This design was run with a modified .lib file in place of the original IHP SG13G2 PDK's. Gate delays, capacitances and power were changed (see the excerpt below), so these are not the results of the original IHP SG13G2. The PDK's .lef, .gds and wire RC files are unchanged.

--- src/rtl/reset_cmd_pkg.sv ---
// Purpose : shared constants for the reset-command transmitter (magic frame, FSM states).
// Latency : n/a (package).
// Backpressure: n/a; holds the 5-byte magic sequence, its length and the sequencer state enum.
package reset_cmd_pkg;

    localparam int FRAME_LEN = 5;

    // Byte sequence that makes the far-end detector pulse its reset.
    localparam logic [7:0] MAGIC [FRAME_LEN] = '{8'hAA, 8'hBB, 8'hCC, 8'hDD, 8'hEE};

    localparam logic [2:0] LAST_IDX = 3'(FRAME_LEN - 1);

    typedef enum logic [2:0] {
        ST_IDLE   = 3'd0,
        ST_LOAD   = 3'd1,
        ST_SHIFT  = 3'd2,
        ST_GAP    = 3'd3,
        ST_FINISH = 3'd4
    } state_e;

    // Constant-index lookup keeps the select free of out-of-range reads.
    function automatic logic [7:0] magic_byte(input logic [2:0] idx);
        case (idx)
            3'd0:    return MAGIC[0];
            3'd1:    return MAGIC[1];
            3'd2:    return MAGIC[2];
            3'd3:    return MAGIC[3];
            3'd4:    return MAGIC[4];
            default: return 8'h00;
        endcase
    endfunction

endpackage

--- src/rtl/reset_cmd_tx_if.sv ---
// Purpose : command/status bundle of reset_cmd_tx (start request, serial line, busy, done).
// Latency : n/a (wires only).
// Backpressure: none; start is dropped unless the transmitter is idle.
interface reset_cmd_tx_if;
    logic start;
    logic txd;
    logic busy;
    logic done;

    modport master (output start, input txd, input busy, input done);
    modport slave  (input start, output txd, output busy, output done);
endinterface

--- src/rtl/uart_tx_byte.sv ---
// Purpose : generic 8N1 UART byte serializer; ports clk, rst_n, load, data[7:0] in; txd, tx_done out.
// Latency : txd start bit appears the cycle after load; 10*CLKS_PER_BIT cycles per byte.
// Backpressure: none; a load while active restarts the byte. tx_done is high in the last stop-bit cycle.
module uart_tx_byte #(
    parameter int CLKS_PER_BIT = 868
) (
    input  logic       clk,
    input  logic       rst_n,
    input  logic       load,
    input  logic [7:0] data,
    output logic       txd,
    output logic       tx_done
);

    localparam int CW = (CLKS_PER_BIT > 1) ? $clog2(CLKS_PER_BIT) : 1;
    localparam logic [CW-1:0] LAST_CNT = CW'(CLKS_PER_BIT - 1);

    logic [CW-1:0] clk_cnt;
    logic [3:0]    bit_idx;   // 0 = start bit, 1..8 = data, 9 = stop bit
    logic [8:0]    shreg;     // remaining data bits followed by the stop bit
    logic          active;
    logic          bit_end;

    assign bit_end = (clk_cnt == LAST_CNT);
    // Combinational so the sequencer can leave SHIFT right after the stop bit.
    assign tx_done = active && bit_end && (bit_idx == 4'd9);

    always_ff @(posedge clk or negedge rst_n) begin
        if (!rst_n) begin
            txd     <= 1'b1;
            clk_cnt <= '0;
            bit_idx <= '0;
            shreg   <= '1;
            active  <= 1'b0;
        end else if (load) begin
            active  <= 1'b1;
            txd     <= 1'b0;
            shreg   <= {1'b1, data};
            clk_cnt <= '0;
            bit_idx <= '0;
        end else if (active) begin
            if (bit_end) begin
                clk_cnt <= '0;
                if (bit_idx == 4'd9) begin
                    active  <= 1'b0;
                    txd     <= 1'b1;
                    bit_idx <= '0;
                end else begin
                    txd     <= shreg[0];
                    shreg   <= {1'b1, shreg[8:1]};
                    bit_idx <= bit_idx + 4'd1;
                end
            end else begin
                clk_cnt <= clk_cnt + CW'(1);
            end
        end
    end

endmodule

--- src/rtl/reset_cmd_tx.sv ---
// Purpose : sends the 5-byte remote-reset command (AA BB CC DD EE) over UART; ports clk, rst_n, bus (start/txd/busy/done).
// Latency : busy the cycle after start is taken, start bit one cycle later; GAP_CYCLES+1 idle cycles between bytes.
// Backpressure: start is ignored while busy and in the done cycle; no queuing.
module reset_cmd_tx
    import reset_cmd_pkg::*;
#(
    parameter int CLKS_PER_BIT = 868,
    parameter int GAP_CYCLES   = 0
) (
    input  logic                 clk,
    input  logic                 rst_n,
    reset_cmd_tx_if.slave        bus
);

    localparam logic [15:0] GAP_LAST = (GAP_CYCLES > 0) ? 16'(GAP_CYCLES - 1) : 16'd0;

    state_e      state;
    logic [2:0]  byte_idx;
    logic [15:0] gap_cnt;
    logic        load;
    logic        tx_done;
    logic        txd_int;

    // LOAD is itself one idle-high cycle before each start bit.
    assign load = (state == ST_LOAD);

    always_ff @(posedge clk or negedge rst_n) begin
        if (!rst_n) begin
            state    <= ST_IDLE;
            byte_idx <= '0;
            gap_cnt  <= '0;
        end else begin
            case (state)
                ST_IDLE: begin
                    if (bus.start) state <= ST_LOAD;
                end
                ST_LOAD: begin
                    state <= ST_SHIFT;
                end
                ST_SHIFT: begin
                    if (tx_done) begin
                        if (byte_idx == LAST_IDX) begin
                            state <= ST_FINISH;
                        end else begin
                            byte_idx <= byte_idx + 3'd1;
                            gap_cnt  <= '0;
                            state    <= (GAP_CYCLES > 0) ? ST_GAP : ST_LOAD;
                        end
                    end
                end
                ST_GAP: begin
                    if (gap_cnt == GAP_LAST) state <= ST_LOAD;
                    else                     gap_cnt <= gap_cnt + 16'd1;
                end
                ST_FINISH: begin
                    byte_idx <= '0;
                    state    <= ST_IDLE;
                end
                default: state <= ST_IDLE;
            endcase
        end
    end

    uart_tx_byte #(
        .CLKS_PER_BIT (CLKS_PER_BIT)
    ) u_tx (
        .clk     (clk),
        .rst_n   (rst_n),
        .load    (load),
        .data    (magic_byte(byte_idx)),
        .txd     (txd_int),
        .tx_done (tx_done)
    );

    assign bus.txd  = txd_int;
    assign bus.busy = (state == ST_LOAD) || (state == ST_SHIFT) || (state == ST_GAP);
    assign bus.done = (state == ST_FINISH);

endmodule

--- src/flat_wrapper.sv ---
// flat-port wrapper written by rule: the top's interface ports become plain ports
module reset_cmd_tx_flat import reset_cmd_pkg::*;
#(
    parameter int CLKS_PER_BIT = 868,
    parameter int GAP_CYCLES   = 0
)
  (clk, rst_n, bus_start, bus_txd, bus_busy, bus_done);
  reset_cmd_tx_if bus_i ();
  input  logic clk;
  input  logic rst_n;
  input wire logic [$bits(bus_i.start)-1:0] bus_start;
  output wire logic [$bits(bus_i.txd)-1:0] bus_txd;
  output wire logic [$bits(bus_i.busy)-1:0] bus_busy;
  output wire logic [$bits(bus_i.done)-1:0] bus_done;
  assign bus_i.start = bus_start;
  assign bus_txd = bus_i.txd;
  assign bus_busy = bus_i.busy;
  assign bus_done = bus_i.done;
  reset_cmd_tx #(.CLKS_PER_BIT(CLKS_PER_BIT), .GAP_CYCLES(GAP_CYCLES)) u_core (.clk(clk), .rst_n(rst_n), .bus(bus_i));
endmodule
--- config.mk ---
export PLATFORM = ihp-sg13g2
export DESIGN_NAME = reset_cmd_tx_flat
export DESIGN_NICKNAME = d
export VERILOG_FILES = /design/src/rtl/reset_cmd_pkg.sv /design/src/rtl/reset_cmd_tx_if.sv /design/src/rtl/uart_tx_byte.sv /design/src/rtl/reset_cmd_tx.sv /design/src/flat_wrapper.sv
export SDC_FILE = /design/constraint.sdc
export NUM_CORES = 1
export LEC_CHECK = 0
export ABC_CLOCK_PERIOD_IN_PS = 4130
export BUFFER_PORTS_ARGS = -buffer_cell sg13g2_buf_1
export CAP_MARGIN = 20
export CORE_MARGIN = 20
export CORE_UTILIZATION = 53
export CTS_BUF_LIST = sg13g2_buf_8
export DETAILED_ROUTE_END_ITERATION = 6
export LIB_FILES = /design/modified/sg13g2_stdcell_typ_1p20V_25C.lib
export PLACE_DENSITY = 0.72
export SLEW_MARGIN = 20
export SYNTH_ARGS = -nofsm -noshare
export SYNTH_HDL_FRONTEND = slang
export SYNTH_SLANG_ARGS = --single-unit
--- constraint.sdc ---
create_clock -name clk -period 4.13 [get_ports clk]
set_input_delay 0.2065 -clock clk [delete_from_list [all_inputs] [get_ports clk]]
set_output_delay 0.2065 -clock clk [all_outputs]
set_load 0.05 [all_outputs]
--- ihp-sg13g2_excerpts/config.mk ---
# Some lines of ihp-sg13g2/config.mk
# A value set with ?= is a default, which the design's own settings replace.
export DONT_USE_CELLS += \
sg13g2_lgcp_1 \
sg13g2_sighold \
sg13g2_slgcp_1 \
sg13g2_dfrbp_2
export IO_PLACER_V ?= Metal2
export IO_PLACER_H ?= Metal3
export CORE_MARGIN ?= 17.5
export PLACE_DENSITY ?= 0.65
export MIN_ROUTING_LAYER    ?= Metal2
export MAX_ROUTING_LAYER    ?= Metal5
--- ihp-sg13g2_excerpts/tech.lef ---
# Some lines of ihp-sg13g2/lef/sg13g2_tech.lef
LAYER Metal2
  TYPE ROUTING ;
  DIRECTION VERTICAL ;
  PITCH 0.48 ;
  WIDTH 0.20 ;
END Metal2
LAYER Metal3
  TYPE ROUTING ;
  DIRECTION HORIZONTAL ;
  PITCH 0.42 ;
  WIDTH 0.20 ;
END Metal3
LAYER Metal4
  TYPE ROUTING ;
  DIRECTION VERTICAL ;
  PITCH 0.48 ;
  WIDTH 0.20 ;
END Metal4
LAYER Metal5
  TYPE ROUTING ;
  DIRECTION HORIZONTAL ;
  PITCH 0.42 ;
  WIDTH 0.20 ;
END Metal5
# Some lines of ihp-sg13g2/lef/sg13g2_stdcell.lef
SITE CoreSite
  CLASS CORE ;
  SIZE 0.48 BY 3.78 ;
END CoreSite
--- ihp-sg13g2_excerpts/setRC.tcl ---
# Some lines of ihp-sg13g2/setRC.tcl
# Resistance in kohm and capacitance in pF, per um of wire. Final timing uses extracted values instead.
set_layer_rc -layer Metal2 -resistance 2.53519E-03 -capacitance 1.69121E-04
set_layer_rc -layer Metal3 -resistance 1.54329E-03 -capacitance 1.82832E-04
set_layer_rc -layer Metal4 -resistance 6.31424E-04 -capacitance 1.66454E-04
set_layer_rc -layer Metal5 -resistance 6.84051E-04 -capacitance 8.57431E-05
set_wire_rc -signal -resistance 2.07259E-03 -capacitance 1.73072E-04
set_wire_rc -clock -resistance 2.48603E-03 -capacitance 1.44812E-04
--- ihp-sg13g2_excerpts/modified/cells.lib ---
/* modified .lib (not the original values) */
/* Excerpt of the modified library that the flow read. It holds, for a selection of cell families,
   the type with the most instances after synthesis (run 1). It also covers part of the worst setup
   path after synthesis (run 1). Delay tables are given for some arcs of that path, cut to the rows
   and columns near its slews and loads. Where several tables fit an arc's edges, the slowest sets
   its delay; tables that set no delay on this path are left out. Further tables are examples, with
   their first few index points only. Other cells, attributes and tables are omitted. */
/* /design/modified/sg13g2_stdcell_typ_1p20V_25C.lib (modified) */
library (sg13g2_stdcell_typ_1p20V_25C) {
  delay_model : table_lookup;
  capacitive_load_unit (1,pf);
  leakage_power_unit : "1pW";
  time_unit : "1ns";
  voltage_unit : "1V";
  nom_voltage : 1.2;
  power_lut_template (POWER_7x7ds1) {
    variable_1 : input_transition_time;
    variable_2 : total_output_net_capacitance;
  }
  lu_table_template (TIMING_DELAY_7x7ds1) {
    variable_1 : input_net_transition;
    variable_2 : total_output_net_capacitance;
  }
  power_lut_template (passive_POWER_7x1ds1) {
    variable_1 : input_transition_time;
  }
  cell (sg13g2_a21o_1) {
    area : 12.7008;
    pin (X) {
      direction : "output";
      function : "((A1*A2)+B1)";
      timing () {
        related_pin : "A2";
        timing_sense : positive_unate;
        timing_type : combinational;
        when : "!B1";
        cell_rise (TIMING_DELAY_7x7ds1) {
          index_1 ("0.174, 0.3294");
          index_2 ("0.001, 0.0234, 0.039");
          values ( \
            "0.208991, 0.314987, 0.37963", \
            "0.262792, 0.371684, 0.436318" \
          );
        }
      }
    }
    pin (A1) {
      direction : "input";
      capacitance : 0.00263605;
    }
    pin (A2) {
      direction : "input";
      capacitance : 0.00272312;
    }
    pin (B1) {
      direction : "input";
      capacitance : 0.00255268;
    }
  }
  cell (sg13g2_a21oi_1) {
    area : 9.072;
    cell_leakage_power : 198.045;
    pin (Y) {
      direction : "output";
      function : "!((A1*A2)+B1)";
    }
    pin (A1) {
      direction : "input";
      capacitance : 0.0029235;
    }
    pin (A2) {
      direction : "input";
      capacitance : 0.00295801;
    }
    pin (B1) {
      direction : "input";
      capacitance : 0.00279194;
    }
  }
  cell (sg13g2_and2_1) {
    area : 9.072;
    cell_leakage_power : 176.141;
    pin (X) {
      direction : "output";
      function : "(A*B)";
      timing () {
        related_pin : "B";
        timing_sense : positive_unate;
        timing_type : combinational;
        cell_rise (TIMING_DELAY_7x7ds1) {
          index_1 ("0.0186, 0.0966");
          index_2 ("0.001, 0.0234");
          values ( \
            "0.0609434, 0.120148", \
            "0.0875325, 0.147416" \
          );
        }
      }
    }
    pin (A) {
      direction : "input";
      capacitance : 0.00203405;
    }
    pin (B) {
      direction : "input";
      capacitance : 0.0020289;
    }
  }
  cell (sg13g2_buf_1) {
    area : 7.2576;
    cell_leakage_power : 131.277;
    pin (X) {
      direction : "output";
      function : "A";
    }
    pin (A) {
      direction : "input";
      capacitance : 0.00192388;
    }
  }
  cell (sg13g2_buf_8) {
    area : 23.5872;
    pin (X) {
      direction : "output";
      function : "A";
      timing () {
        related_pin : "A";
        timing_sense : positive_unate;
        timing_type : combinational;
        cell_rise (TIMING_DELAY_7x7ds1) {
          index_1 ("0.0186, 0.0966, 0.174");
          index_2 ("0.001, 0.1872");
          values ( \
            "0.0648097, 0.149305", \
            "0.108667, 0.194526", \
            "0.1372, 0.225337" \
          );
        }
      }
    }
    pin (A) {
      direction : "input";
      capacitance : 0.00728091;
    }
  }
  cell (sg13g2_dfrbpq_1) {
    area : 48.9888;
    cell_leakage_power : 816.826;
    pin (Q) {
      direction : "output";
      function : "IQ";
      timing () {
        related_pin : "CLK";
        timing_sense : non_unate;
        timing_type : rising_edge;
        cell_rise (TIMING_DELAY_7x7ds1) {
          index_1 ("0.0186, 0.0966");
          index_2 ("0.001, 0.0234");
          values ( \
            "0.214147, 0.303532", \
            "0.26562, 0.355792" \
          );
        }
      }
    }
    pin (CLK) {
      direction : "input";
      capacitance : 0.00227114;
      internal_power () {
        rise_power (passive_POWER_7x1ds1) {
          index_1 ("0.0186, 0.0966, 0.174");
          values ( \
            "0.00961072, 0.00927463, 0.0092976" \
          );
        }
      }
    }
    pin (D) {
      direction : "input";
      capacitance : 0.00116409;
    }
    pin (RESET_B) {
      direction : "input";
      capacitance : 0.00417106;
    }
    ff (IQ,IQN) {
      clear : "RESET_B'";
      clocked_on : "CLK";
      next_state : "D";
    }
  }
  cell (sg13g2_inv_1) {
    area : 5.4432;
    cell_leakage_power : 145.537;
    pin (Y) {
      direction : "output";
      function : "!(A)";
      timing () {
        related_pin : "A";
        timing_sense : negative_unate;
        timing_type : combinational;
        cell_rise (TIMING_DELAY_7x7ds1) {
          index_1 ("0.0186, 0.0966");
          index_2 ("0.001, 0.0234, 0.039");
          values ( \
            "0.0176856, 0.0730113, 0.110198", \
            "0.0342567, 0.109546, 0.148214" \
          );
        }
      }
    }
    pin (A) {
      direction : "input";
      capacitance : 0.00263805;
    }
  }
  cell (sg13g2_mux2_1) {
    area : 18.144;
    cell_leakage_power : 305.46;
    pin (X) {
      direction : "output";
      function : "(!S*A0)+(S*A1)";
      timing () {
        related_pin : "A0";
        timing_sense : positive_unate;
        timing_type : combinational;
        cell_rise (TIMING_DELAY_7x7ds1) {
          index_1 ("0.0186, 0.0966");
          index_2 ("0.001, 0.0234");
          values ( \
            "0.104979, 0.198819", \
            "0.152169, 0.246451" \
          );
        }
      }
    }
    pin (A0) {
      direction : "input";
      capacitance : 0.00269713;
    }
    pin (A1) {
      direction : "input";
      capacitance : 0.00279807;
    }
    pin (S) {
      direction : "input";
      capacitance : 0.0048988;
    }
  }
  cell (sg13g2_nand2_1) {
    area : 7.2576;
    cell_leakage_power : 168.178;
    pin (Y) {
      direction : "output";
      function : "!(A*B)";
    }
    pin (A) {
      direction : "input";
      capacitance : 0.00256848;
    }
    pin (B) {
      direction : "input";
      capacitance : 0.00265053;
    }
  }
  cell (sg13g2_nand4_1) {
    area : 10.8864;
    pin (Y) {
      direction : "output";
      function : "!(A*B*C*D)";
      timing () {
        related_pin : "A";
        timing_sense : negative_unate;
        timing_type : combinational;
        cell_fall (TIMING_DELAY_7x7ds1) {
          index_1 ("0.0186, 0.0966, 0.174");
          index_2 ("0.001, 0.0234");
          values ( \
            "0.073142, 0.302349", \
            "0.106603, 0.344961", \
            "0.13018, 0.387514" \
          );
        }
      }
    }
    pin (A) {
      direction : "input";
      capacitance : 0.00255522;
    }
    pin (B) {
      direction : "input";
      capacitance : 0.0026792;
    }
    pin (C) {
      direction : "input";
      capacitance : 0.00269587;
    }
    pin (D) {
      direction : "input";
      capacitance : 0.00266941;
    }
  }
  cell (sg13g2_nor2_1) {
    area : 7.2576;
    cell_leakage_power : 109.459;
    pin (Y) {
      direction : "output";
      function : "!(A+B)";
      internal_power () {
        related_pin : "B";
        rise_power (POWER_7x7ds1) {
          index_1 ("0.0186, 0.0966");
          index_2 ("0.001, 0.0234");
          values ( \
            "0.00184645, 0.0021918", \
            "0.00177749, 0.00198243" \
          );
        }
      }
    }
    pin (A) {
      direction : "input";
      capacitance : 0.00270621;
    }
    pin (B) {
      direction : "input";
      capacitance : 0.00259796;
    }
  }
  cell (sg13g2_nor4_2) {
    area : 21.7728;
    pin (Y) {
      direction : "output";
      function : "!(A+B+C+D)";
      timing () {
        related_pin : "A";
        timing_sense : negative_unate;
        timing_type : combinational;
        cell_rise (TIMING_DELAY_7x7ds1) {
          index_1 ("0.0966, 0.174, 0.3294, 0.6408");
          index_2 ("0.001, 0.0468");
          values ( \
            "0.180391, 0.543998", \
            "0.202374, 0.569783", \
            "0.232237, 0.615086", \
            "0.266952, 0.691219" \
          );
        }
      }
    }
    pin (A) {
      direction : "input";
      capacitance : 0.0051254;
    }
    pin (B) {
      direction : "input";
      capacitance : 0.00508827;
    }
    pin (C) {
      direction : "input";
      capacitance : 0.00504813;
    }
    pin (D) {
      direction : "input";
      capacitance : 0.00492523;
    }
  }
  cell (sg13g2_o21ai_1) {
    area : 9.072;
    cell_leakage_power : 134.238;
    pin (Y) {
      direction : "output";
      function : "!((A1+A2)*B1)";
      timing () {
        related_pin : "A1";
        timing_sense : negative_unate;
        timing_type : combinational;
        cell_rise (TIMING_DELAY_7x7ds1) {
          index_1 ("0.0186, 0.0966");
          index_2 ("0.001, 0.0234");
          values ( \
            "0.0882308, 0.295188", \
            "0.12586, 0.337962" \
          );
        }
      }
    }
    pin (A1) {
      direction : "input";
      capacitance : 0.00266352;
    }
    pin (A2) {
      direction : "input";
      capacitance : 0.00263907;
    }
    pin (B1) {
      direction : "input";
      capacitance : 0.00253561;
    }
  }
  cell (sg13g2_or3_1) {
    area : 12.7008;
    cell_leakage_power : 223.119;
    pin (X) {
      direction : "output";
      function : "(A+B+C)";
      timing () {
        related_pin : "A";
        timing_sense : positive_unate;
        timing_type : combinational;
        cell_rise (TIMING_DELAY_7x7ds1) {
          index_1 ("0.0186, 0.0966, 0.174");
          index_2 ("0.001, 0.0234, 0.039");
          values ( \
            "0.0568096, 0.116333, 0.154798", \
            "0.092789, 0.15266, 0.191089", \
            "0.11725, 0.178082, 0.216478" \
          );
        }
      }
    }
    pin (A) {
      direction : "input";
      capacitance : 0.00295742;
    }
    pin (B) {
      direction : "input";
      capacitance : 0.0028815;
    }
    pin (C) {
      direction : "input";
      capacitance : 0.00273951;
    }
  }
  cell (sg13g2_xor2_1) {
    area : 14.5152;
    cell_leakage_power : 341.911;
    pin (X) {
      direction : "output";
      function : "(A^B)";
      timing () {
        related_pin : "A";
        timing_sense : non_unate;
        timing_type : combinational;
        cell_rise (TIMING_DELAY_7x7ds1) {
          index_1 ("0.0186, 0.0966, 0.174");
          index_2 ("0.001, 0.0234, 0.039");
          values ( \
            "0.0722332, 0.23452, 0.345671", \
            "0.107428, 0.275233, 0.386745", \
            "0.128965, 0.309505, 0.42195" \
          );
        }
      }
      internal_power () {
        related_pin : "B";
        rise_power (POWER_7x7ds1) {
          index_1 ("0.0186, 0.0966");
          index_2 ("0.001, 0.0234, 0.039");
          values ( \
            "0.00541773, 0.0050985, 0.00493346", \
            "0.00488642, 0.0048441, 0.00473747" \
          );
        }
      }
    }
    pin (A) {
      direction : "input";
      capacitance : 0.00551546;
    }
    pin (B) {
      direction : "input";
      capacitance : 0.00493019;
    }
  }
}
(results with the modified .lib)
== Word-level counts from Yosys, hierarchy flattened ==
Cells that the tools add are included.
W data, S select, Z words.
Storage, ports and cells
  flip-flop bits (word level): 47
  bits of input ports: 3
  output and inout port bits: 3
  logic and storage cells: 76
Operators by class
  multiplexer cells: 32
  equal/unequal tests: 16
  reduce and logical (&&, ||, !) cells: 16
  add/sub/neg operators: 4
Operators with widths (count)
  $mux W16: 3
  $pmux W8 S5: 1
  $mux W9: 4
  $pmux W16 S2: 1
  $mux W10: 3
  $mux W3: 6
  $add A16 B1 Y16 const B: 1
  $logic_not A16 Y1: 1
  $mux W4: 4
  $eq A3 B2 Y1 const B: 4
  $pmux W3 S4: 1
  $add A10 B1 Y10 const B: 1
  $eq A10 B10 Y1 const B: 1
  $reduce_and A3 Y1: 3
  $mux W1: 8
  $reduce_bool A2 Y1: 4
  $eq A3 B1 Y1 const B: 2
  $eq A3 B3 Y1 const B: 2
  $logic_not A3 Y1: 2
  $ne A2 B1 Y1 const B: 3
  $ne A2 B2 Y1 const B: 3
  $pmux W3 S2: 1
  $add A4 B1 Y4 const B: 1
  $eq A4 B4 Y1 const B: 1
  5 further kinds: 7

== Longest topological paths before layout ==
Gate-level depths: netlist (run 1).
  depth after elaboration: 5
  gate-level depth with buffers: 8
  depth with buffers taken out: 5

== By module ==
Synthesis (run 1) repeated with hierarchy kept, for this count alone.
Second synthesis, totals
  cell total of the unflattened synthesis: 263
  area total of the unflattened synthesis: 4410.8 sq um
By module, submodules not included
  reset_cmd_tx: instances 1, cells an instance 142, area an instance 2211.8 sq um, seq. area each 1077.8 sq um
  uart_tx_byte: instances 1, cells an instance 121, area an instance 2199.0 sq um, seq. area each 1175.7 sq um

== Worst setup path before layout (run 1) ==
No wires, ideal clock.
  kind: flip-flop to flip-flop
  from: reg u_core.u_tx.clk_cnt[0]
  to: reg u_core.byte_idx[1]
  slack: 2520 ps
  arrival time: 1416 ps
  setup time: 193 ps
  stages on the path, launching flop included: 7
  data required time: 3937 ps
  cell sequence: dfrbpq_1 > and2_1 > buf_8 > nand4_1 > nor4_2 > a21o_1 > a21oi_1
On the way
  longest elaborated chain between the ends: 5
RTL lines
  from (decl): RTL line uart_tx_byte.sv:18  | logic [CW-1:0] clk_cnt;
  from (signal assigned): RTL line uart_tx_byte.sv:54  | clk_cnt <= clk_cnt + CW'(1);
  $eq A10 B10 Y1: RTL line uart_tx_byte.sv:24  | assign bit_end = (clk_cnt == LAST_CNT);
  $logic_and A1 B1 Y1 (2 in series): RTL line uart_tx_byte.sv:26  | assign tx_done = active && bit_end && (bit_idx == 4'd9);
  $ne A2 B1 Y1 (no source line)
  $reduce_and A3 Y1 (no source line)
  to (signal assigned): RTL line reset_cmd_tx.sv:45  | byte_idx <= byte_idx + 3'd1;
  to (decl): RTL line reset_cmd_tx.sv:18  | logic [2:0] byte_idx;
Every way passes these cells.
A chain may end at the register's enable or synchronous reset.

== Final worst setup path (run 1) ==
  from: reg u_core.u_tx.clk_cnt[2]
  to: reg u_core.byte_idx[1]
Same word-level chain as after synthesis.

== Cells and area after synthesis (run 1), for the excerpt's cell types ==
Instances and area
  dfrbpq_1: count 46, area of all instances 2253.5 sq um
  nor2_1: count 36, area of all instances 261.3 sq um
  nand2_1: count 19, area of all instances 137.9 sq um
  xor2_1: count 14, area of all instances 203.2 sq um
  a21oi_1: count 14, area of all instances 127.0 sq um
  inv_1: count 13, area of all instances 70.8 sq um
  and2_1: count 10, area of all instances 90.7 sq um
  mux2_1: count 8, area of all instances 145.2 sq um
  nand4_1: count 8, area of all instances 87.1 sq um
  o21ai_1: count 8, area of all instances 72.6 sq um
  a21o_1: count 7, area of all instances 88.9 sq um
  buf_1: count 7, area of all instances 50.8 sq um
  nor4_2: count 2, area of all instances 43.5 sq um
  or3_1: count 2, area of all instances 25.4 sq um
  buf_8: count 1, area of all instances 23.6 sq um
  other types (13): count 57, area of all instances 645.9 sq um
  total: count 252, area of all instances 4327.3 sq um

== Slew, load and delay along the worst setup path after synthesis (run 1) ==
No wires, ideal clock.
Launch
  kind: flip-flop to flip-flop
  clock arrival at the launching flip-flop: 0.0000 ns
Arc by arc
  dfrbpq_1: arc CLK->Q, edges rise->rise, slew at the input 0.0000 ns, load capacitance 0.0101 pF, cell delay 0.2381 ns, arrival at the output 0.2381 ns
  and2_1: arc B->X, edges rise->rise, slew at the input 0.0714 ns, load capacitance 0.0074 pF, cell delay 0.0960 ns, arrival at the output 0.3341 ns
  buf_8: arc A->X, edges rise->rise, slew at the input 0.0383 ns, load capacitance 0.0176 pF, cell delay 0.0834 ns, arrival at the output 0.4175 ns
  nand4_1: arc A->Y, edges rise->fall, slew at the input 0.0270 ns, load capacitance 0.0186 pF, cell delay 0.2577 ns, arrival at the output 0.6752 ns
  nor4_2: arc A->Y, edges fall->rise, slew at the input 0.3020 ns, load capacitance 0.0211 pF, cell delay 0.3941 ns, arrival at the output 1.0693 ns
  a21o_1: arc A2->X, edges rise->rise, slew at the input 0.3253 ns, load capacitance 0.0029 pF, cell delay 0.2706 ns, arrival at the output 1.3399 ns
  a21oi_1: arc A1->Y, edges rise->fall, slew at the input 0.0503 ns, load capacitance 0.0012 pF, cell delay 0.0766 ns, arrival at the output 1.4165 ns
At the end point
  arrival time: 1.4165 ns
  data required time: 3.9369 ns
  slack: 2.5204 ns

(results with the modified .lib)
==> flow_metrics.env, run 1 <==
export IMPL_status="complete, no violations"
export IMPL_first_global_vias=1729
export IMPL_syn_inst=252
export IMPL_setup_slack_ns=2.25
export IMPL_nFillCells=411
export IMPL_hpwl_mm=4.36
export IMPL_dr_max_layer_used="Metal4"
export IMPL_leakage_nw=366
export IMPL_drv_fanout=0
export IMPL_crit_fanout=7
export IMPL_multiInputGateArea_sq_mm=0.00193
export IMPL_post_place_ws_ns=2.27
export IMPL_synthesis_area_sq_mm=0.00433
export IMPL_dieArea_sq_mm=0.0170
export IMPL_routedWlPerCell_um=21.4
export IMPL_postCtsHoldBufs=0
export IMPL_first_pass_iters=4
export IMPL_synthTopCellsByArea="dfrbpq_1 52%, nor2_1 6.0%, xor2_1 4.7%"
export IMPL_tritoncts="done"
export IMPL_yosys_cell_types_count=28
export IMPL_antenna_left=0
export IMPL_initial_utilization_pct=55.5
export IMPL_cts_max_level=3
export IMPL_power_density_mw_per_mm2=151
export IMPL_antenna_found_initial=0
export IMPL_avgSynthCellArea_sq_um=17.2
export IMPL_cts_resized=0
export IMPL_routed_wl_metal3_mm=2.35
export IMPL_vias_per_cell=6.27
export IMPL_final_cell_mix="46 x dfrbpq_1, 36 x nor2_1, 19 x nand2_1, 18 x buf_1, 15 x inv_1"
export IMPL_drc=0
export IMPL_utilization_pct=59.0
export IMPL_path_class="register to register"
export IMPL_drt_initial_drc_count=98
export IMPL_worstPathRequired_ns=4.15
export IMPL_regArea_sq_mm=0.00225
export IMPL_grt_usage_pct=5.05
export IMPL_areaGrowthSynthToFinish_pct=6.46
export IMPL_overflow=0
export IMPL_rsz0062_at_grt="no"
export IMPL_nets=276
export IMPL_final_common_cell="dfrbpq_1"
export IMPL_gp_congestion=0.463
export IMPL_grt_max_degree=9
export IMPL_clock_latency_ns=0.20
export IMPL_die_h_um=130
export IMPL_num_antenna_cells=0
export IMPL_die_x_um=130
export IMPL_cts_sinks=46
export IMPL_max_cap_violations=0
export IMPL_synth_top_area_share_pct=52.1
export IMPL_min_path_type="input port to register"
export IMPL_vias=1711
export IMPL_cts_post_setup_buffers_inserted=0
export IMPL_pin_count=6
export IMPL_clkTransAtPathRegs_ns=0.03
export IMPL_rows=23
export IMPL_seq_area_frac_synth_pct=52.1
export IMPL_syn_num_nets=255
export IMPL_n_tap_cell=0
export IMPL_setup_violations=0
export IMPL_rrSetupSlack_ns=2.25
export IMPL_grt_pass1_wl_mm=9.81
export IMPL_crit_path_start_kind="register"
export IMPL_route_metal4_wl_um=73
export IMPL_fin_crit_sh_pct=45.5
export IMPL_cp_arrival_ns=1.90
export IMPL_hold_violations=0
export IMPL_tightestPinTransition_ns=0.486
export IMPL_timing_fmax_mhz=532
export IMPL_finalSetupTns_ns=0
export IMPL_metal2Wirelength_mm=3.41
export IMPL_slew_headroom_pct=80.6
export IMPL_yosys_area_top_type="dfrbpq_1"
export IMPL_core_area_sq_mm=0.00780
export IMPL_drive_gt1_share_pct=5.49
export IMPL_vdd_drop_max_mv=0.957
export IMPL_ys_seq_elements=46
export IMPL_skew_ns=0.00237
export IMPL_ctsLongestPathBuffers=2
export IMPL_io_buffers=5
export IMPL_total_power_uw=696
export IMPL_final_max_slew_viol_count=0
export IMPL_drt_wl_total_mm=5.84
export IMPL_clockRootBuffer="buf_8"
export IMPL_period_needed_ns=1.88
export IMPL_cp_end_kind="register"
export IMPL_ys_warn_count=1
export IMPL_numCtsBuffers=9
[state kept, by name, summed over array words and instances, names as in the netlist]
name,cells
u_core.gap_cnt,16
u_core.u_tx.txd,1
u_core.u_tx.clk_cnt,10
u_core.u_tx.bit_idx,4
u_core.u_tx.active,1
u_core.byte_idx,3
u_core.u_tx.shreg,8
u_core.state,3
[critical path, stage by stage (launching register included)]
cell	delay, ns
dfrbpq_1	0.30
nor2_1	0.14
nand4_1	0.37
nor4_2	0.51
a21o_1	0.30
a21oi_1	0.10
[Yosys cell counts]
master    instances
dfrbpq_1         46
nor2_1           36
nand2_1          19
a21oi_1          14
xor2_1           14
inv_1            13
nand3_1          11
and2_1           10
xnor2_1           9
mux2_1            8
nand4_1           8
o21ai_1           8
a21o_1            7
buf_1             7
nor2b_1           7
and4_1            6
nor3_1            6
nor4_1            6
and3_1            3
a22oi_1           2
nand3b_1          2
nor2_2            2
nor4_2            2
or3_1             2
a21oi_2           1
buf_8             1
nand2b_1          1
or3_2             1
[where the power goes]
part           internal [mW]  switching, mW
Sequential             0.513              0
Combinational       0.000676        0.00506
Clock                 0.0853         0.0912
Total                  0.599         0.0963
[metal layers]
layer	GRT usage [%]	vias up
Metal4	0	0
Metal1	-	941
Metal2	13.5	751
Metal3	7.50	19
Metal5	0	-
[through the flow]
step                std cells  hold slack (ns)  instance area [sq um]
finish                    273            0.248                   4610
global route              273            0.259                   4610
detailed placement        262            0.421                   4380
global placement          262            0.415                   4380
floorplan                 252            0.339                   4330
CTS                       273            0.240                   4610
[cells by family after synthesis]
| group | Yosys count | synth area share [%] |
|---|---|---|
| buffers and inverters | 21 | 3.35 |
| xor gates and xnor gates | 23 | 7.72 |
| and+or+nand+nor | 122 | 26.0 |
| muxes | 8 | 3.35 |
| AOI/OAI and AO/OA | 32 | 7.50 |
| DFF | 46 | 52.1 |
[area by class of cell]
type                       instances  share of cell area, %
inverter                          13                   1.54
multi-input combinational        185                   41.9
timing repair buffer              18                   2.84
sequential                        46                   48.9
clock inverter                     2                  0.236
clock buffer                       9                   4.61
[worst paths after layout]
path,start,depth (start not counted),to
min in group asynchronous,rst_n,2,u_core.u_tx.clk_cnt[7]
hold reg to reg,u_core.u_tx.clk_cnt[6],2,u_core.u_tx.clk_cnt[6]
setup reg to reg,u_core.u_tx.clk_cnt[2],5,u_core.byte_idx[1]
setup / recovery,u_core.u_tx.clk_cnt[2],5,u_core.byte_idx[1]
max in group asynchronous,rst_n,4,u_core.gap_cnt[8]
hold / removal,bus_start,3,u_core.state[0]
Power figures use the tool's default switching activity.
==> run 2, diff against run 1 <==
--- a/config.mk
+++ b/config.mk
@@ -5,7 +5,7 @@
 export SDC_FILE = /design/constraint.sdc
 export NUM_CORES = 1
 export LEC_CHECK = 0
-export ABC_CLOCK_PERIOD_IN_PS = 4130
+export ABC_CLOCK_PERIOD_IN_PS = 1600
 export BUFFER_PORTS_ARGS = -buffer_cell sg13g2_buf_1
 export CAP_MARGIN = 20
 export CORE_MARGIN = 20
@@ -13,7 +13,7 @@
 export CTS_BUF_LIST = sg13g2_buf_8
 export DETAILED_ROUTE_END_ITERATION = 6
 export LIB_FILES = /design/modified/sg13g2_stdcell_typ_1p20V_25C.lib
-export PLACE_DENSITY = 0.72
+export PLACE_DENSITY = 0.75
 export SLEW_MARGIN = 20
 export SYNTH_ARGS = -nofsm -noshare
 export SYNTH_HDL_FRONTEND = slang
==> constraint.sdc (replaced) <==
create_clock -name clk -period 1.6 [get_ports clk]
set_input_delay 0.08 -clock clk [delete_from_list [all_inputs] [get_ports clk]]
set_output_delay 0.08 -clock clk [all_outputs]
set_load 0.05 [all_outputs]
(results with the modified .lib)
==> flow_metrics.env, run 2 (same netlist as run 1, synthesis figures left out) <==
export IMPL_status="complete, no violations"
export IMPL_grt_max_degree=9
export IMPL_ctsLongestPathBuffers=2
export IMPL_min_delay_path_depth=3
export IMPL_dp_cells=285
export IMPL_rrSetupSlack_ns=0.10
export IMPL_cp_slowest_stage_delay_ns=0.26
export IMPL_hold_violations=0
export IMPL_tightestPinTransition_ns=0.260
export IMPL_leakage_nw=342
export IMPL_fin_crit_sh_pct=93.7
export IMPL_switchingPower_uw=255
export IMPL_slew_headroom_pct=89.6
export IMPL_setup_violations=0
export IMPL_pwr_share_comb_pct=0.8
export IMPL_vias_per_cell=6.07
export IMPL_period_needed_ns=1.50
export IMPL_grt_usage_pct=5.18
export IMPL_post_place_ws_ns=0.00991
export IMPL_p_seq_share_pct=73.5
export IMPL_num_antenna_cells=0
export IMPL_rows=23
export IMPL_drc=0
export IMPL_tritoncts="done"
export IMPL_clockRootBuffer="buf_8"
export IMPL_hpwl_mm=4.66
export IMPL_rr_startpoint="u_core.u_tx.bit_idx[3]"
export IMPL_clkTransAtPathRegs_ns=0.03
export IMPL_p_int_mw=1.55
export IMPL_first_pass_iters=4
export IMPL_drt_wl_total_mm=6.25
export IMPL_drv_fanout=0
export IMPL_cts_sinks=46
export IMPL_initial_utilization_pct=55.5
export IMPL_r2r_cells=5
export IMPL_worstPathRequired_ns=1.63
export IMPL_vias=1862
export IMPL_crit_fanout=5
export IMPL_first_global_vias=1831
export IMPL_hold_start="bus_start"
export IMPL_cp_arrival_ns=1.53
export IMPL_overflow=0
export IMPL_die_x_um=130
export IMPL_skew_ns=0.00374
export IMPL_power_density_mw_per_mm2=370
export IMPL_final_common_cell="buf_1"
export IMPL_core_area_sq_mm=0.00780
export IMPL_numCtsBuffers=9
export IMPL_cpMaxStageDelayCell="dfrbpq_1"
export IMPL_pin_count=6
export IMPL_final_cells=307
export IMPL_io_buffers=5
export IMPL_sw_frac_of_total_pct=14.2
export IMPL_final_cell_mix="48 x buf_1, 45 x dfrbpq_1, 34 x nor2_1, 19 x nand2_1, 15 x inv_1"
export IMPL_grt_pass1_wl_mm=10.1
export IMPL_holdWs_ns=0.117
export IMPL_r2r_end="u_core.u_tx.shreg[4]"
export IMPL_timing_fmax_mhz=667
export IMPL_final_max_slew_viol_count=0
export IMPL_reg_top3="u_core.gap_cnt (16), u_core.u_tx.clk_cnt (10), u_core.u_tx.shreg (8)"
export IMPL_finalSetupTns_ns=0
export IMPL_p_clk_share_pct=25.7
export IMPL_drt_initial_drc_count=95
export IMPL_drive_gt1_share_pct=7.49
export IMPL_setup_slack_ns=0.102
export IMPL_routedWlPerCell_um=20.4
export IMPL_crit_chain="nor2b_1 > nand2_1 > a21oi_2 > buf_2 > mux2_1"
export IMPL_top_register="u_core.gap_cnt"
export IMPL_hold_end="u_core.state[0]"
export IMPL_largest_reg_flops=16
export IMPL_path_class="register to register"
export IMPL_dieArea_sq_mm=0.0170
export IMPL_vdd_drop_max_mv=2.50
export IMPL_max_cap_violations=0
export IMPL_die_h_um=130
export IMPL_cts_max_level=3
export IMPL_n_tap_cell=0
export IMPL_antenna_found_initial=0
export IMPL_crit_path_start_kind="register"
export IMPL_nets=310
export IMPL_min_path_type="input port to register"
export IMPL_areaGrowthSynthToFinish_pct=12.6
export IMPL_cp_end_kind="register"
export IMPL_clock_latency_ns=0.20
export IMPL_antenna_left=0
export IMPL_gp_congestion=0.456
==> run 2: cell count changes in the layout (fill, tap and decap cells not counted), sizes merged <==
cell  change
buf      +34
==> run 2: how the worst max path moves through the flow <==
| stage | from | end | slack (ns) |
|---|---|---|---|
| 3_3_place_gp | u_core.u_tx.clk_cnt[0] | u_core.byte_idx[1] | 0.08 |
| 2_1_floorplan | u_core.u_tx.clk_cnt[0] | u_core.byte_idx[1] | 0.005 |
| 6_report | u_core.u_tx.bit_idx[3] | u_core.u_tx.shreg[4] | 0.10 |
| 5_1_grt | u_core.u_tx.bit_idx[3] | u_core.u_tx.shreg[4] | -0.009 |
| 3_5_place_dp | u_core.u_tx.bit_idx[3] | u_core.byte_idx[1] | 0.01 |
| 4_1_cts | u_core.u_tx.bit_idx[3] | u_core.u_tx.shreg[2] | 0.05 |
==> run 2: critical path, delay by kind of cell (launching register included) <==
family	cells	cell delay [ns]
AO/OA/AOI/OAI	1	0.23
buffers and inverters	1	0.18
flip-flops	1	0.26
multiplexers	1	0.23
AND/OR/NAND/NOR	2	0.43
==> run 2: area by class of cell <==
class,count,area [sq um]
multi-input combinational,185,1940
clock buffer,9,212
clock inverter,2,10.9
inverter,13,70.8
sequential,46,2260
timing repair buffer,52,385
fill,396,2930
==> run 2: power by group through the flow <==
stage / sequential (mW) / clock [mW] / combinational, mW
2_1_floorplan: 1.34 / 0 / 0.0000386
3_3_place_gp: 1.34 / 0 / 0.0151
3_5_place_dp: 1.34 / 0 / 0.0151
4_1_cts: 1.32 / 0.484 / 0.0151
5_1_grt: 1.32 / 0.524 / 0.0165
6_report: 1.32 / 0.463 / 0.0142
==> run 2: per-layer routing <==
metal	GRT usage [%]	vias to the layer above	wire length (um)	part of all wire, %
Metal1	-	1009	-	-
Metal2	13.5	824	3520	56
Metal3	7.97	29	2620	42
Metal4	0	0	109	1.7
Metal5	0	-	0	0
==> run 2: per-stage QoR <==
stage               area, sq um  utilization [%]  power [mW]
floorplan                  4330                -        1.34
global placement           4550             58.3        1.35
detailed placement         4550             58.3        1.35
CTS                        4790             61.4        1.82
global route               4870             62.4        1.86
finish                     4870             62.4        1.80
==> run 2: timing repair <==
item / 4_1_cts / 5_1_grt
cloned: 0 / 0
hold buffers: 0 / 0
pin swaps: 1 / 4
setup buffers: 2 / 9
resized for setup: 0 / 6
setup endpoints to repair: 1 / 17
==> run 3, diff against run 2 <==
--- a/config.mk
+++ b/config.mk
@@ -9,11 +9,10 @@
 export BUFFER_PORTS_ARGS = -buffer_cell sg13g2_buf_1
 export CAP_MARGIN = 20
 export CORE_MARGIN = 20
-export CORE_UTILIZATION = 53
+export CORE_UTILIZATION = 44
 export CTS_BUF_LIST = sg13g2_buf_8
 export DETAILED_ROUTE_END_ITERATION = 6
 export LIB_FILES = /design/modified/sg13g2_stdcell_typ_1p20V_25C.lib
-export PLACE_DENSITY = 0.75
 export SLEW_MARGIN = 20
 export SYNTH_ARGS = -nofsm -noshare
 export SYNTH_HDL_FRONTEND = slang
(results with the modified .lib)
==> flow_metrics.env, run 3 (same netlist as run 1, synthesis figures left out) <==
export IMPL_initial_utilization_pct=46.3
export IMPL_die_h_um=139
export IMPL_postCtsHoldBufs=0
export IMPL_reg_top3="u_core.gap_cnt (16), u_core.u_tx.clk_cnt (10), u_core.u_tx.shreg (8)"
export IMPL_drt_initial_drc_count=84
export IMPL_power_density_mw_per_mm2=376
export IMPL_gp_congestion=0.461
export IMPL_path_class="register to register"
export IMPL_io_buffers=5
export IMPL_leakage_nw=507
export IMPL_cts_sinks=46
export IMPL_setup_slack_ns=0.102
export IMPL_crit_path_start_kind="register"
export IMPL_grt_metal3_usage_pct=8.15
export IMPL_dieArea_sq_mm=0.0194
export IMPL_cp_arrival_ns=1.52
export IMPL_clock_latency_ns=0.19
export IMPL_drive_gt1_share_pct=8.36
export IMPL_use_metal2_pct=11.4
export IMPL_rows=25
export IMPL_drt_wl_total_mm=6.40
export IMPL_final_cell_mix="43 x dfrbpq_1, 37 x buf_1, 36 x nor2_1, 19 x nand2_1, 15 x inv_1"
export IMPL_clockRootBuffer="buf_8"
export IMPL_top_register="u_core.gap_cnt"
export IMPL_drv_fanout=0
export IMPL_grt_max_degree=9
export IMPL_n_tap_cell=0
export IMPL_antenna_left=0
export IMPL_drc=0
export IMPL_setup_violations=0
export IMPL_routedWlPerCell_um=21.4
export IMPL_metal2Wirelength_mm=3.46
export IMPL_largest_reg_flops=16
export IMPL_cpMaxStageDelayCell="dfrbpq_1"
export IMPL_core_area_sq_mm=0.00934
export IMPL_timing_fmax_mhz=668
export IMPL_cp_slowest_stage_delay_ns=0.29
export IMPL_r2r_cells=7
export IMPL_overflow=0
export IMPL_final_max_slew_viol_count=0
export IMPL_min_path_type="input port to register"
export IMPL_worstPathRequired_ns=1.62
export IMPL_cp_end_kind="register"
export IMPL_crit_chain="nand4_1 > nor4_2 > buf_2 > buf_1 > nand3_1 > xor2_1 > nor2_1"
export IMPL_numCtsBuffers=9
export IMPL_die_x_um=139
export IMPL_tightestPinTransition_ns=0.260
export IMPL_vdd_drop_max_mv=2.66
export IMPL_num_antenna_cells=0
export IMPL_vias=1848
export IMPL_fin_crit_sh_pct=93.6
export IMPL_rrSetupSlack_ns=0.10
export IMPL_areaGrowthSynthToFinish_pct=11.4
export IMPL_nets=302
export IMPL_tritoncts="done"
export IMPL_grt_busiest_layer="Metal2"
export IMPL_clkTransAtPathRegs_ns=0.03
export IMPL_crit_fanout=8
export IMPL_hold_violations=0
export IMPL_status="complete, no violations"
export IMPL_min_delay_path_depth=3
export IMPL_placed_area_sq_mm=0.00453
export IMPL_period_needed_ns=1.50
export IMPL_grt_pass1_wl_mm=10.5
export IMPL_cts_max_level=3
export IMPL_ctsLongestPathBuffers=2
export IMPL_vias_per_cell=6.18
export IMPL_route_metal4_wl_um=101
export IMPL_fin_area_sq_mm=0.00482
export IMPL_utilization_pct=51.6
export IMPL_first_pass_iters=5
export IMPL_hpwl_mm=4.69
export IMPL_slew_headroom_pct=89.6
export IMPL_skew_ns=0.00289
export IMPL_use_metal4_pct=0
export IMPL_antenna_found_initial=0
export IMPL_max_cap_violations=0
export IMPL_routed_wl_metal3_mm=2.84
export IMPL_grt_usage_pct=4.79
export IMPL_final_common_cell="dfrbpq_1"
export IMPL_first_global_vias=1905
export IMPL_pin_count=6
export IMPL_post_place_ws_ns=0.0422
-- run 3: timing repair --
action	4_1_cts	5_1_grt
setup buffers	0	7
endpoints found under the setup margin	0	24
gates resized for setup	0	7
-- run 3: final timing paths --
path / start / endpoint
worst max register to register: u_core.gap_cnt[3] / u_core.gap_cnt[9]
min in group asynchronous: rst_n / u_core.u_tx.shreg[4]
worst min-delay path: bus_start / u_core.state[0]
worst min register to register: u_core.state[2] / u_core.state[0]
max in group asynchronous: rst_n / u_core.gap_cnt[12]
worst max-delay path: u_core.gap_cnt[3] / u_core.gap_cnt[9]
-- run 3: cell type report --
type,count,area (sq um)
Inverter,13,70.8
Timing Repair Buffer,44,337
Sequential cell,46,2260
Fill cell,518,4530
Clock inverter,2,10.9
Clock buffer,9,212
Multi-Input combinational cell,185,1930
-- run 3: power by group --
part | total, mW | internal [mW] | switching (mW)
sequential | 1.32 | 1.32 | 0
combinational | 0.0156 | 0.00188 | 0.0137
clock | 0.472 | 0.220 | 0.251
-- run 3: per-stage QoR --
stage | hold WS (ns) | total power [mW] | TNS [ns] | instances
finish | 0.125 | 1.81 | 0 | 299
global route | 0.131 | 1.87 | -0.0262 | 299
CTS | 0.116 | 1.83 | 0 | 292
detailed placement | 0.329 | 1.35 | 0 | 281
global placement | 0.339 | 1.35 | 0 | 281
floorplan | 0.213 | 1.34 | 0 | 252
-- run 3: critical path: cells and delay by family (launching register included) --
kind | cells | cell delay (ns)
AND/OR/NAND/NOR | 4 | 0.59
XOR/XNOR | 1 | 0.15
flip-flops | 1 | 0.29
buffers and inverters | 2 | 0.28
-- run 3: metal layers --
| metal | share of wire, % | vias to the layer above |
|---|---|---|
| Metal1 | - | 995 |
| Metal2 | 54 | 832 |
| Metal3 | 44 | 21 |
| Metal4 | 1.6 | 0 |
| Metal5 | 0 | - |
